<file path="config.mk">
export PLATFORM = asap7
export DESIGN_NAME = sdram_cmd_arbiter
export DESIGN_NICKNAME = d
export VERILOG_FILES = /design/src/rtl/sdram_cmd_arbiter.sv
export SDC_FILE = /design/constraint.sdc
export NUM_CORES = 1
export LEC_CHECK = 0
export BUFFER_PORTS_ARGS = -buffer_cell BUFx2_ASAP7_75t_R
export CORE_ASPECT_RATIO = 1.4
export CORE_MARGIN = 1
export CORE_UTILIZATION = 33
export CORNER = BC
export DETAILED_ROUTE_END_ITERATION = 16
export SLEW_MARGIN = 20
export SYNTH_ARGS = -nofsm -noshare
export SYNTH_HDL_FRONTEND = slang
export SYNTH_SLANG_ARGS = --single-unit
export TNS_END_PERCENT = 30
</file>
<file path="constraint.sdc">
# times in ps, capacitances in fF
create_clock -name sclk -period 510 [get_ports sclk]
set_clock_uncertainty 5 [all_clocks]
set_input_delay 51 -clock sclk [delete_from_list [all_inputs] [get_ports sclk]]
set_output_delay 51 -clock sclk [all_outputs]
set_load 5 [all_outputs]
</file>
<file path="src/rtl/sdram_cmd_arbiter.sv">
// sdram_cmd_arbiter
//
// Arbiter sitting directly upstream of the SDRAM controller in the OV7670
// frame-buffer path. It generates periodic auto-refresh requests and
// arbitrates them against camera-side burst writes and display-side burst
// reads. Exactly one command at a time is offered to the controller over a
// valid/ready/done handshake. Wrapping frame word addresses are kept for both
// streams.
//
// Ports:
//   sclk            system clock (133 MHz)
//   rst             synchronous active-high reset
//   init_done       controller power-up init complete (level)
//   wr_req          write FIFO holds at least one burst (level)
//   rd_req          read FIFO has room for one burst (level)
//   wr_frame_start  pulse, restart the write stream at address 0
//   rd_frame_start  pulse, restart the read stream at address 0
//   cmd_valid       command offered to the controller
//   cmd_type        01 refresh, 10 write, 11 read, 00 none
//   cmd_addr        burst start address (0 for refresh)
//   cmd_ready       controller accepts the offered command
//   cmd_done        pulse, accepted command finished
//   wr_ack          1-cycle pulse, write burst completed
//   rd_ack          1-cycle pulse, read burst completed
//   ref_miss        sticky, a refresh period elapsed with a refresh pending
module sdram_cmd_arbiter #(
  parameter int ADDR_W      = 24,
  parameter int BURST_LEN   = 8,
  parameter int FRAME_WORDS = 307200,
  parameter int REF_PERIOD  = 1040
) (
  input  logic              sclk,
  input  logic              rst,
  input  logic              init_done,
  input  logic              wr_req,
  input  logic              rd_req,
  input  logic              wr_frame_start,
  input  logic              rd_frame_start,
  output logic              cmd_valid,
  output logic [1:0]        cmd_type,
  output logic [ADDR_W-1:0] cmd_addr,
  input  logic              cmd_ready,
  input  logic              cmd_done,
  output logic              wr_ack,
  output logic              rd_ack,
  output logic              ref_miss
);

  typedef enum logic [1:0] {
    WAIT_INIT = 2'd0,
    IDLE      = 2'd1,
    ISSUE     = 2'd2,
    BUSY      = 2'd3
  } state_t;

  localparam logic [1:0] CMD_NONE = 2'b00;
  localparam logic [1:0] CMD_REF  = 2'b01;
  localparam logic [1:0] CMD_WR   = 2'b10;
  localparam logic [1:0] CMD_RD   = 2'b11;

  localparam int                CNT_W      = (REF_PERIOD > 1) ? $clog2(REF_PERIOD) : 1;
  localparam logic [CNT_W-1:0]  REF_LAST   = CNT_W'(REF_PERIOD - 1);
  localparam logic [ADDR_W-1:0] BURST_STEP = ADDR_W'(BURST_LEN);
  localparam logic [ADDR_W-1:0] FRAME_END  = ADDR_W'(FRAME_WORDS);

  state_t            state_q;
  logic              cmdValid_q;
  logic [1:0]        cmdType_q;
  logic [ADDR_W-1:0] cmdAddr_q;
  logic              wrAck_q, rdAck_q;
  logic              lastRead_q;

  logic [CNT_W-1:0]  refCnt_q, refCnt_d;
  logic              refPending_q, refPending_d;
  logic              refMiss_q, refMiss_d;

  logic [ADDR_W-1:0] wrAddr_q, wrAddr_d;
  logic [ADDR_W-1:0] rdAddr_q, rdAddr_d;
  logic              wrSupp_q, wrSupp_d;
  logic              rdSupp_q, rdSupp_d;

  logic              refTick, refHandshake;
  logic [1:0]        selType;
  logic [ADDR_W-1:0] selAddr;
  logic [ADDR_W-1:0] wrAddrInc, rdAddrInc;
  logic              wrDone, rdDone, wrInFlight, rdInFlight;

  assign cmd_valid = cmdValid_q;
  assign cmd_type  = cmdType_q;
  assign cmd_addr  = cmdAddr_q;
  assign wr_ack    = wrAck_q;
  assign rd_ack    = rdAck_q;
  assign ref_miss  = refMiss_q;

  // Command choice made while idle. Refresh always wins; a write/read tie
  // goes to whichever stream was not served last so neither can starve.
  always_comb begin
    selType = CMD_NONE;
    selAddr = '0;
    if (refPending_q) begin
      selType = CMD_REF;
    end else if (wr_req && rd_req) begin
      selType = lastRead_q ? CMD_WR : CMD_RD;
    end else if (wr_req) begin
      selType = CMD_WR;
    end else if (rd_req) begin
      selType = CMD_RD;
    end
    case (selType)
      CMD_WR:  selAddr = wrAddr_q;
      CMD_RD:  selAddr = rdAddr_q;
      default: selAddr = '0;
    endcase
  end

  assign refTick      = init_done && (refCnt_q == REF_LAST);
  assign refHandshake = (state_q == ISSUE) && cmd_ready && (cmdType_q == CMD_REF);

  // Refresh timer. A new period arriving while the previous refresh is still
  // pending (and not being accepted this very cycle) latches ref_miss.
  always_comb begin
    refCnt_d     = refCnt_q;
    refPending_d = refPending_q;
    refMiss_d    = refMiss_q;
    if (init_done) begin
      refCnt_d = refTick ? '0 : refCnt_q + CNT_W'(1);
    end
    if (refTick) begin
      refPending_d = 1'b1;
      if (refPending_q && !refHandshake) begin
        refMiss_d = 1'b1;
      end
    end else if (refHandshake) begin
      refPending_d = 1'b0;
    end
  end

  assign wrAddrInc = (wrAddr_q + BURST_STEP == FRAME_END) ? '0 : wrAddr_q + BURST_STEP;
  assign rdAddrInc = (rdAddr_q + BURST_STEP == FRAME_END) ? '0 : rdAddr_q + BURST_STEP;

  assign wrDone = (state_q == BUSY) && cmd_done && (cmdType_q == CMD_WR);
  assign rdDone = (state_q == BUSY) && cmd_done && (cmdType_q == CMD_RD);

  // A burst counts as in flight from the cycle it is selected until its done,
  // so a frame start anywhere in that window cancels the pending increment.
  assign wrInFlight = (((state_q == ISSUE) || (state_q == BUSY)) && (cmdType_q == CMD_WR)) ||
                      ((state_q == IDLE) && (selType == CMD_WR));
  assign rdInFlight = (((state_q == ISSUE) || (state_q == BUSY)) && (cmdType_q == CMD_RD)) ||
                      ((state_q == IDLE) && (selType == CMD_RD));

  // Stream address bookkeeping. The in-flight cmd_addr is never touched;
  // only the address used for the next burst is forced back to zero.
  always_comb begin
    wrAddr_d = wrAddr_q;
    wrSupp_d = wrSupp_q;
    if (wrDone) begin
      wrAddr_d = (wrSupp_q || wr_frame_start) ? '0 : wrAddrInc;
      wrSupp_d = 1'b0;
    end
    if (wr_frame_start) begin
      wrAddr_d = '0;
      if (wrInFlight && !wrDone) begin
        wrSupp_d = 1'b1;
      end
    end

    rdAddr_d = rdAddr_q;
    rdSupp_d = rdSupp_q;
    if (rdDone) begin
      rdAddr_d = (rdSupp_q || rd_frame_start) ? '0 : rdAddrInc;
      rdSupp_d = 1'b0;
    end
    if (rd_frame_start) begin
      rdAddr_d = '0;
      if (rdInFlight && !rdDone) begin
        rdSupp_d = 1'b1;
      end
    end
  end

  // Main controller FSM with registered command and ack outputs. Reset wins
  // over everything, abandoning any command in progress.
  always_ff @(posedge sclk) begin
    if (rst) begin
      state_q      <= WAIT_INIT;
      cmdValid_q   <= 1'b0;
      cmdType_q    <= CMD_NONE;
      cmdAddr_q    <= '0;
      wrAck_q      <= 1'b0;
      rdAck_q      <= 1'b0;
      lastRead_q   <= 1'b1;
      refCnt_q     <= '0;
      refPending_q <= 1'b0;
      refMiss_q    <= 1'b0;
      wrAddr_q     <= '0;
      rdAddr_q     <= '0;
      wrSupp_q     <= 1'b0;
      rdSupp_q     <= 1'b0;
    end else begin
      refCnt_q     <= refCnt_d;
      refPending_q <= refPending_d;
      refMiss_q    <= refMiss_d;
      wrAddr_q     <= wrAddr_d;
      rdAddr_q     <= rdAddr_d;
      wrSupp_q     <= wrSupp_d;
      rdSupp_q     <= rdSupp_d;
      wrAck_q      <= 1'b0;
      rdAck_q      <= 1'b0;

      case (state_q)
        WAIT_INIT: begin
          if (init_done) begin
            state_q <= IDLE;
          end
        end
        IDLE: begin
          cmdType_q <= selType;
          cmdAddr_q <= selAddr;
          if (selType != CMD_NONE) begin
            cmdValid_q <= 1'b1;
            state_q    <= ISSUE;
          end
        end
        ISSUE: begin
          if (cmd_ready) begin
            cmdValid_q <= 1'b0;
            state_q    <= BUSY;
            if (cmdType_q == CMD_WR) begin
              lastRead_q <= 1'b0;
            end else if (cmdType_q == CMD_RD) begin
              lastRead_q <= 1'b1;
            end
          end
        end
        BUSY: begin
          if (cmd_done) begin
            state_q <= IDLE;
            wrAck_q <= (cmdType_q == CMD_WR);
            rdAck_q <= (cmdType_q == CMD_RD);
          end
        end
        default: state_q <= WAIT_INIT;
      endcase
    end
  end

endmodule

</file>
**Word-level counts from Yosys, hierarchy flattened**

Index checks and enable logic that the tools add are counted.

- Add/subtract/negate cells: 3
- Equal/unequal tests: 15
- Mux-type cells: 29
- Bitwise gates (word level): 2
- Reduce and logical (&&, ||, !) cells: 34

Operators by type and width:

| cell | count |
|---|---|
| 24-bit 2-to-1 mux | 4 |
| 24-bit by 4-bit adder with 24-bit output, second input constant | 2 |
| 24-bit by 19-bit == test with 1-bit output, second input constant | 2 |
| 24-bit one-hot mux with 2 select lines | 1 |
| 2-bit 2-to-1 mux | 8 |
| 1-bit logical AND | 14 |
| 1-bit 2-to-1 mux | 13 |
| 2-bit == test, second input constant | 6 |
| 11-bit by 1-bit adder with 11-bit output, second input constant | 1 |
| 11-bit == test, second input constant | 1 |
| 11-bit 2-to-1 mux | 1 |
| 2-bit one-hot mux with 4 select lines | 1 |
| 2-bit nonzero test | 4 |
| 2-bit != test, second input constant | 3 |
| 3-bit AND reduction | 2 |
| 1-bit logical OR | 5 |
| 2-bit by 1-bit == test with 1-bit output, second input constant | 2 |
| 4-bit AND reduction | 1 |
| 2-bit OR reduction | 2 |
| 1-bit logical NOT | 3 |
| 3-bit OR reduction | 1 |
| 2-bit logical NOT | 1 |
| 2-bit by 1-bit != test with 1-bit output, second input constant | 1 |
| 1-bit NOT | 2 |
| 2 further kinds | 2 |

- Flip-flop bits (word level): 95
- Output and inout port bits: 30
- Logic and storage cells: 97

**Longest topological paths before layout**

Gate-level depths: netlist of run 1.

- Depth in word-level cells: 10
- Mapped depth: 9

**Least setup slack after synthesis of run 1**

No wires, ideal clock.

- Path type: reg-to-reg
- From: register wrAddr_q[4]
- To: register wrAddr_q[12]
- Library setup time: 5.9 ps
- Data arrival time: 249.2 ps
- Path slack: 249.9 ps
- Cell stages (with the launch flop): 10
- Buffers on the path: 2
- Clock period less this slack: 260.1 ps
- Cell sequence: DFFHQNx1 OR5x1 BUFx3 OR4x1 BUFx6f OR5x1 AO221x1 OA21x2 AO32x1 AND2x4

- Longest elaborated chain between the ends: 4

RTL lines:

| element | RTL line | RTL |
|---|---|---|
| from (decl) | 77 | `logic [ADDR_W-1:0] wrAddr_q, wrAddr_d;` |
| from (signal assigned) | 203 | `wrAddr_q <= wrAddr_d;` |
| 24-bit by 4-bit adder with 24-bit output (*) | 138 | `assign wrAddrInc = (wrAddr_q + BURST_STEP == FRAME_END) ? '0 : wrAddr_q + BURST_STEP;` |
| 24-bit by 19-bit == test with 1-bit output | 138 |  |
| 24-bit 2-to-1 mux (*) | 138 |  |
| 24-bit 2-to-1 mux (*) | 157 | `wrAddr_d = (wrSupp_q \|\| wr_frame_start) ? '0 : wrAddrInc;` |

Mark *: on every way between the ends. The rest lies on a longest branch, timed or not.
A chain may end at the register's enable or synchronous reset.

**Worst setup path in the final report of run 1**

- From: register rdAddr_q[3]
- To: register rdAddr_q[13]

- Longest elaborated chain between the ends: 4

RTL lines:

| element | RTL line | RTL |
|---|---|---|
| from (decl) | 78 | `logic [ADDR_W-1:0] rdAddr_q, rdAddr_d;` |
| from (signal assigned) | 204 | `rdAddr_q <= rdAddr_d;` |
| 24-bit by 4-bit adder with 24-bit output (*) | 139 | `assign rdAddrInc = (rdAddr_q + BURST_STEP == FRAME_END) ? '0 : rdAddr_q + BURST_STEP;` |
| 24-bit by 19-bit == test with 1-bit output | 139 |  |
| 24-bit 2-to-1 mux (*) | 139 |  |
| 24-bit 2-to-1 mux (*) | 170 | `rdAddr_d = (rdSupp_q \|\| rd_frame_start) ? '0 : rdAddrInc;` |

Marked as above.

==> impl_metrics.ini, run 1 <==
[run_status]
run_status = finished, final reports clean

[hold_path]
hold_path.startpoint = cmd_ready
min-delay-path-class = in -> reg
worstHoldEndpoint = cmd_valid
hold_depth = 3

[critical_path]
worst_setup_path_start_kind = flip-flop
register_to_register_setup_slack_ps = 208
worst_ep_required_time_ps = 544
timing.critical_path.to_type = flip-flop
critical_path_arrival_ps = 335
critical_path_class = reg -> reg
rr_startpoint = rdAddr_q[3]
critical_path_peak_fanout = 13
regToRegEndpoint = rdAddr_q[13]
worst-r2r-cell-count = 7

[clocking]
cts.reportedPaths.clkPinSlew_ps = 20
clock_sinks = 87
postCtsSetupBuffers = 0
clockBufferDepth = 2
htree_num_levels = 3
cts_made_buffers = 9
cts_tree = done
cts_hold_buf = 0
clkLatencyLatePin_ps = 48
clock_tree.root_cell = BUFx4
ctsResizeCount = 0

[routing]
routed_via_density = 7.231
drtPass1Iterations = 3
finalWirelength_um = 1457
drt-wirelength-per-cell_um = 2.055
first_iter_violations = 166
post_detailed_route_count_of_antenna_violating_nets = 0
detailroute.via_count = 5127
post-route-drc-count = 0

[pwr]
pwr_density_cell_nw_per_um2 = 6597
ir_drop_uv = 2220
p_leak_uw = 0.04666

[yosys]
yosysWarnings = 1
synth_area_sq_um = 70.52
async_flop_share_pct = 0
number_of_storage_elements_in_the_synthesis_netlist = 87
postSynthNetCount = 576
ys_seq_area_share_pct = 35.97
syn-mean-instance-area_sq_um = 0.1244
synthCells = 567
postSynth.topFlopCell = DFFHQNx1
yosys.cell_types.count = 39

[floorplanning]
io_pins = 39
total_number_of_placement_rows = 63
die-area_sq_um = 277.0
floorplan.core_area_sq_um = 209.4
chipWidth_um = 14.36
start_util_pct = 33.67
die_h_um = 19.30

[sta]
hold_violations = 0
tightest_pin_transition_ps = 160.0
post-route-min-period_ps = 301.7
min_period_over_period_pct = 59.16
rsz_0062_raised_after_global_routing = no
slew_violations = 0
finalSetupTns_ps = 0
max-slew-margin-rel_pct = 50.00
timing.final.setup_violations = 0
fmax_mhz = 3314

[cells_and_area]
num-nets-final = 589
n_fill_cell = 1020
area_growth_syn_to_layout_pct = 8.518
final-instance-count-excl-fill = 709
layout_common_cells = DFFHQNx1 (87), INVx1 (77), NOR2x1 (45)
mostFrequentLayoutCell = DFFHQNx1
final_layout_size_suffix_gt1_share_pct = 29.50
antenna_cells_inserted = 0

[grt]
grt_pass1_wl_um = 2320
global_route_usage_over_all_layers_pct = 6.477
grt.overflow.total = 0
grt_start_max_net_pins = 38
grt_pass1_vias = 4860

[placed_design]
placedCellCount = 695
detailed_place_hpwl_um = 1069
port_buffers = 38
gp_congestion = 0.5274

[run]
drv_cap = 0
-- synth_stat cells (all sizes together) (6+ instances only) --
library cell,instances,share of area (%)
AND3,24,3.0
INV,77,4.8
OR5,10,1.7
XNOR2,6,1.4
AND2,32,4.1
BUF,36,3.9
OAI21,17,2.8
OR3,35,4.4
DFFHQN,87,36
OR4,14,2.1
OA222,21,5.2
AO21,30,3.7
NOR2,45,5.6
AND4,8,1.2
NOR3,6,1.4
NAND2,23,2.9
OA21,25,3.6
AO32,8,1.3
OR2,19,2.4
OA211,6,0.99
AOI21,14,2.3
-- where the power goes --
part / total, uW / internal (uW) / switching (uW)
Sequential: 264 / 260 / 4.78
Combinational: 33.1 / 10.6 / 22.5
Clock: 207 / 121 / 86.5
Total: 505 / 391 / 114
-- worst max-delay path by stage --
stage	startpoint	endpoint	slack, ps
after floorplan	wrAddr_q[4]	wrAddr_q[12]	250
after CTS	rdAddr_q[3]	rdAddr_q[13]	210
final	rdAddr_q[3]	rdAddr_q[13]	208
after global routing	rdAddr_q[3]	rdAddr_q[13]	201
after global placement	rdAddr_q[4]	rdAddr_q[15]	212
after detailed placement	rdAddr_q[4]	rdAddr_q[15]	208
-- sequential cells by signal, indices dropped and copies added, names as in the netlist, 2 cells and up --
name,cells
cmd_addr,22
rdAddr_q,21
wrAddr_q,21
refCnt_q,11
cmd_type,2
state_q,2
-- layer usage --
layer  wire [um]  GRT usage (%)
M3           782          14.29
M5            59          2.698
M6             0              0
M7             0              0
M4            78          1.132
M2           536          13.19
-- final cells by class --
| class | instances | area (sq um) | share of cell area (%) |
|---|---|---|---|
| well taps | 126 | 3.674 | 4.801 |
| multi-input cells | 367 | 39.06 | 51.04 |
| flip-flops and latches | 87 | 25.37 | 33.15 |
| inverters | 77 | 3.368 | 4.401 |
| clock buffers | 14 | 2.289 | 2.991 |
| repair buffers | 38 | 2.770 | 3.620 |
-- cells by family after synthesis --
logic type	count (synthesis)	synth area share, %
buf+inv	113	8.642
compound gates	138	24.15
flops	87	35.97
simple gates	221	29.42
xor+xnor	8	1.819
-- per-stage QoR --
stage	total power (uW)	cell area (sq um)	setup slack, ps	hold WS (ps)	utilization, %
3_5_place_dp	307.8	74.24	207.9	36.60	35.45
4_1_cts	508.1	76.53	210.1	16.77	36.54
5_1_grt	516.1	76.53	201.3	16.19	36.54
3_3_place_gp	307.5	74.24	212.0	36.71	35.45
2_1_floorplan	303.5	70.52	249.9	35.20	-
6_report	504.9	76.53	208.3	19.39	36.54
-- worst max-delay path, cell delays in order (launching register included) --
cell,delay [ps]
DFFHQNx1,54
OR5x1,69
OR3x1,46
OR3x1,28
AO22x1,28
AND5x1,24
OR3x1,24
AOI21x1,8
No activity file was read; power rests on OpenSTA's default activity.
==> run 2: changes to the inputs <==
- clock period: 510 -> 320 ps (I/O delays scaled with it)
==> run 2 against run 1 <==
  * Register-to-register slack worse by 170 ps
  * Clock-buffer cell count up 1
  * Via count is 1.3% higher
  * Critical endpoint is now wrAddr_q[12]
  * Die area stayed put
  * Setup slack got worse by 170 ps
  * Utilization increased by 0.24 points
  * Hold slack got worse by 15 ps
  * Final cell count increased by 1.1%
  * Global-route usage up 0.15 points
  * Sequential share of layout area down 0.22 points
  * First-iteration DRC count is 25% lower
  * Fmax grew 7.2%
==> impl_metrics.ini, run 2 (synthesis gave the netlist of run 1 again) <==
[placed_design]
gp_congestion = 0.5203
port_buffers = 38
placedInstanceArea_sq_um = 74.68
detailed_place_hpwl_um = 1105

[routing]
post_detailed_route_count_of_antenna_violating_nets = 0
drt-wirelength-per-cell_um = 2.098
wl_m3_um = 816
drtPass1Iterations = 4
finalWirelength_um = 1504
routedLengthm2_um = 560
m4_routed_length_um = 74
first_iter_violations = 124
detailroute.via_count = 5196
routed_via_density = 7.247
post-route-drc-count = 0

[cells_and_area]
final_layout_size_suffix_gt1_share_pct = 30.46
n_fill_cell = 1013
postLayoutCellArea_sq_um = 77.04
layout_common_cells = DFFHQNx1 (87), INVx1 (77), NOR2x1 (45)
num-nets-final = 596
antenna_cells_inserted = 0
mostFrequentLayoutCell = DFFHQNx1
register_area_sq_um = 25.37
largest_register_ffs = 22
area_growth_syn_to_layout_pct = 9.242
utilization_pct = 36.79
multi_input_comb_area_sq_um = 39.06

[critical_path]
critical_path_class = reg -> reg
max_stage_delay_ps = 54
rr_startpoint = wrAddr_q[4]
crit_family = simple AND/OR/NAND/NOR gates
worstPathCellList = OR5x1 -> OR4x1 -> OR5x1 -> AO221x1 -> OA21x2 -> AO32x1 -> AND2x4
cp-startpoint = wrAddr_q[4]
worst_ep_required_time_ps = 362
critical_path_arrival_ps = 323
timing.critical_path.to_type = flip-flop
worst_setup_path_start_kind = flip-flop
highest_delay_cell_along_the_critical_path = DFFHQNx1
most_common_cell_on_crit_path = OR5x1
critical_path_peak_fanout = 9
worstPathBufferInverterCount = 0

[floorplanning]
io_pins = 39
die-area_sq_um = 277.0
start_util_pct = 33.67
floorplan.core_area_sq_um = 209.4
die_h_um = 19.30
total_number_of_placement_rows = 63
chipWidth_um = 14.36

[sta]
post-route-min-period_ps = 281.3
rsz_0062_raised_after_global_routing = no
max-slew-margin-rel_pct = 58.55
tightest_pin_transition_ps = 132.7
hold_violations = 0
slew_violations = 0
fmax_mhz = 3554
hold-worst-slack_ps = 4.588
timing.final.setup_violations = 0
finalSetupTns_ps = 0
min_period_over_period_pct = 87.92

[clocking]
ctsResizeCount = 0
cts_made_buffers = 9
htree_num_levels = 3
cts_hold_buf = 2
clock_tree.root_cell = BUFx4
cts_tree = done
cts.reportedPaths.clkPinSlew_ps = 19
postCtsSetupBuffers = 0
clkLatencyLatePin_ps = 49
clock_sinks = 87
clockBufferDepth = 2

[run]
drv_cap = 0

[grt]
global_route_usage_over_all_layers_pct = 6.631
grt_start_max_net_pins = 25
grt_pass1_wl_um = 2342
grt_pass1_vias = 4860
grt.overflow.total = 0

[pwr]
p_int_uw = 607.6
p_leak_uw = 0.04712
totalPowerFinal_uw = 792.9
clock_power_share_pct = 40.0
switching_share_pct = 23.37
p_comb_share_pct = 6.8
seq_power_share_pct = 53.2
pwr_density_cell_nw_per_um2 = 10290
ir_drop_uv = 3391
power_switching_uw = 185.3

[run_status]
run_status = finished, final reports clean

[hold_path]
hold_path.startpoint = rd_req
min-delay-path-class = in -> reg
run 2: cell types whose count changed in the layout (fill, tap and decap cells not counted):
cell,previous run,this run
BUFx12,4,0
BUFx2,38,41
BUFx24,1,2
BUFx3,0,5
BUFx4f,0,3
run 2: layout make-up:
type,count,area share [%]
tap,126,4.769
multi-input combinational,367,50.70
timing repair buffer,45,4.353
clock buffer,15,2.877
sequential,87,32.93
inverter,77,4.372
run 2: final timing paths:
path	endpoint	slack (ps)	depth (start not counted)
setup / recovery	wrAddr_q[12]	39	7
hold / removal	cmd_type[0]	5	4
setup reg to reg	wrAddr_q[12]	39	7
hold reg to reg	cmd_addr[2]	37	2
run 2: per-stage QoR:
stage | setup WS, ps | instances
after global placement | 42.12 | 700
after floorplan | 59.87 | 567
after detailed placement | 38.88 | 700
after CTS | 41.90 | 717
final | 38.65 | 717
after global routing | 34.50 | 717
run 2: power groups by stage:
stage               clock (uW)  sequential, uW  combinational (uW)
floorplan                    0             434                50.1
global placement             0             437                53.3
detailed placement           0             438                54.0
CTS                        323             421                54.6
global route               334             421                56.9
finish                     317             421                54.2
run 2: worst min-delay path: stages:
cell     delay, ps
BUFx2           11
OA21x2          14
OAI21x1          8
INVx1            4
run 2: per-layer routing:
metal	up-vias	part of all wire [%]	track usage [%]
M7	-	0	0
M2	2860	37	13.11
M6	0	0.20	0
M3	258	54	15.25
M1	2027	-	-
M5	2	3.3	2.415
M4	49	4.9	1.118
==> run 3: changes to the inputs <==
- ABC_AREA: not set -> 1
- ABC_CLOCK_PERIOD_IN_PS: not set -> 280
- clock period: 320 -> 280 ps (I/O delays scaled with it)
==> run 3 against run 2 <==
  * Sequential share of layout area decreased by 2.9 points
  * Register-to-register slack worse by 7 ps
  * Utilization increased by 1.0 points
  * Synthesized cell count is 14% higher
  * Sequential power increased by 17%
  * Via count decreased by 0.19%
  * Sequential cell count did not move
  * Critical path depth is 4 higher
==> impl_metrics.ini, run 3 <==
[yosys]
yosysWarnings = 1
postSynth.topFlopCell = DFFHQNx1
synthDominantAreaCellType = DFFHQNx1
synth_top_cell_area_share_pct = 33.60
async_flop_share_pct = 0
synth_area_sq_um = 75.51
number_of_storage_elements_in_the_synthesis_netlist = 87
ys_seq_area_share_pct = 33.60
yosys.cell_types.count = 31
postSynthNetCount = 655
post_synth_main_area_contributors = DFFHQNx1 (34%), NOR2x1 (8.8%), INVx1 (7.0%), NAND2x1 (6.5%), AND2x2 (6.4%)
syn-mean-instance-area_sq_um = 0.1169
synthCells = 646
synthTopCellsByCount = INVx1 (121), DFFHQNx1 (87), NOR2x1 (76)
most_repeated_cell_in_the_gate_level_netlist_after_synthesis = INVx1

[critical_path]
register_to_register_setup_slack_ps = 32
regToRegEndpoint = rdAddr_q[13]
worst-r2r-cell-count = 11
critical_path_arrival_ps = 281
critical_path_class = reg -> reg
worst_setup_path_start_kind = flip-flop
timing.critical_path.to_type = flip-flop
critical_path_peak_fanout = 6
worst_ep_required_time_ps = 313
rr_startpoint = rdAddr_q[4]
cp-startpoint = rdAddr_q[4]

[hold_path]
min-delay-path-class = in -> reg
hold_depth = 4
worstHoldEndpoint = state_q[0]
hold_path.startpoint = cmd_done

[placed_design]
placedCellCount = 804
pre_cts_slack_ps = 37.25
detailed_place_hpwl_um = 1226
gp_congestion = 0.5738
port_buffers = 38

[sta]
postLayoutSetupSlackWorst_ps = 31.87
fmax_mhz = 4030
rsz_0062_raised_after_global_routing = no
timing.final.setup_violations = 0
max-slew-margin-rel_pct = 69.86
hold_violations = 0
finalSetupTns_ps = 0
min_period_over_period_pct = 88.62
slew_violations = 0
post-route-min-period_ps = 248.1
tightest_pin_transition_ps = 96.45

[routing]
post-route-drc-count = 0
finalWirelength_um = 1553
post_detailed_route_count_of_antenna_violating_nets = 0
drtPass1Iterations = 3
first_iter_violations = 123
drt-wirelength-per-cell_um = 1.882
routed_via_density = 6.286
detailroute.via_count = 5186

[floorplanning]
chipWidth_um = 14.78
floorplan.core_area_sq_um = 223.7
io_pins = 39
die_h_um = 19.90
die-area_sq_um = 294.2
total_number_of_placement_rows = 65
start_util_pct = 33.76

[cells_and_area]
final-instance-count-excl-fill = 825
utilization_pct = 37.81
register_area_sq_um = 25.37
multi_input_comb_area_sq_um = 43.29
final_layout_size_suffix_gt1_share_pct = 24.75
mostFrequentLayoutCell = INVx1
largest_register_ffs = 22
antenna_cells_inserted = 0
num-nets-final = 699
layout_common_cells = INVx1 (121), DFFHQNx1 (87), NOR2x1 (76)
area_growth_syn_to_layout_pct = 11.99
n_fill_cell = 1110

[clocking]
htree_num_levels = 3
clock_sinks = 87
cts_made_buffers = 9
cts_tree = done
clockBufferDepth = 2
cts.reportedPaths.clkPinSlew_ps = 20
clock_tree.root_cell = BUFx4
clkLatencyLatePin_ps = 50
ctsResizeCount = 0

[pwr]
pwr_density_cell_nw_per_um2 = 12180
totalPowerFinal_uw = 1030
ir_drop_uv = 3668
p_leak_uw = 0.05195

[grt]
grt_pass1_vias = 4779
grt.overflow.total = 0
grt_pass1_wl_um = 2439
grt_start_max_net_pins = 29
global_route_usage_over_all_layers_pct = 6.739

[run]
drv_cap = 0

[run_status]
run_status = finished, final reports clean
## run 3: cell types whose count changed after synthesis, sizes merged, moves of 23 or more
| cell | delta |
|---|---|
| NAND2 | +40 |
| INV | +44 |
| AND2 | +23 |
| OR3 | -34 |
| NOR2 | +39 |
| AO22 | +28 |
## run 3: cells by family after synthesis
family                 share of synthesized area [%]
AO/OA/AOI/OAI                                  21.43
XOR/XNOR                                       2.356
buffers and inverters                          9.075
flip-flops                                     33.60
AND/OR/NAND/NOR                                33.54
## run 3: final cells by class
| class | instances | share of cell area, % |
|---|---|---|
| Multi-Input combinational cell | 417 | 51.19 |
| Inverter | 121 | 6.259 |
| Timing Repair Buffer | 54 | 4.845 |
| Tap cell | 130 | 4.483 |
| Sequential cell | 87 | 30.00 |
| Clock inverter | 1 | 0.08621 |
| Clock buffer | 15 | 3.138 |
## run 3: how the worst max path moves through the flow
stage                     depth (start not counted)  slack (ps)            to
after floorplan                                  11          50  rdAddr_q[12]
after global placement                           12          39  rdAddr_q[13]
after detailed placement                         12          37  rdAddr_q[12]
after CTS                                        11          33  rdAddr_q[12]
after global routing                             12          20  rdAddr_q[13]
final                                            11          32  rdAddr_q[13]
## run 3: report_power, final
part / switching (uW) / internal [uW]
clock: 175 / 257
combinational: 70.7 / 36.2
sequential: 9.39 / 481
## run 3: worst max-delay path, stage by stage, from the launching register on
cell      delay [ps]
DFFHQNx1          56
NOR2x2            21
NAND2x1           24
NOR3x1            25
AND2x2            22
NOR2x1            10
NOR2x1            11
NAND2x1           10
NOR2x1             9
AOI21x1           20
NAND2x1           11
AOI21x1           10
## run 3: layer usage
layer / vias to the layer above / wire, um / track usage [%]
M7: - / 0 / 0
M6: 0 / 0 / 0
M5: 0 / 54 / 2.364
M4: 49 / 64 / 1.342
M3: 162 / 844 / 15.06
M2: 2819 / 590 / 13.64
M1: 2156 / - / -
## run 3: repair_timing
item | CTS | global route
setup buffers | 0 | 0
hold endpoints to repair | 7 | 0
hold buffers | 5 | 0
## run 3: through the flow
stage | hold slack [ps] | cell area, sq um
floorplan | 28.82 | 75.51
global placement | 31.53 | 81.47
detailed placement | 31.77 | 81.47
CTS | 6.163 | 84.56
global route | 6.489 | 84.56
finish | 8.254 | 84.56
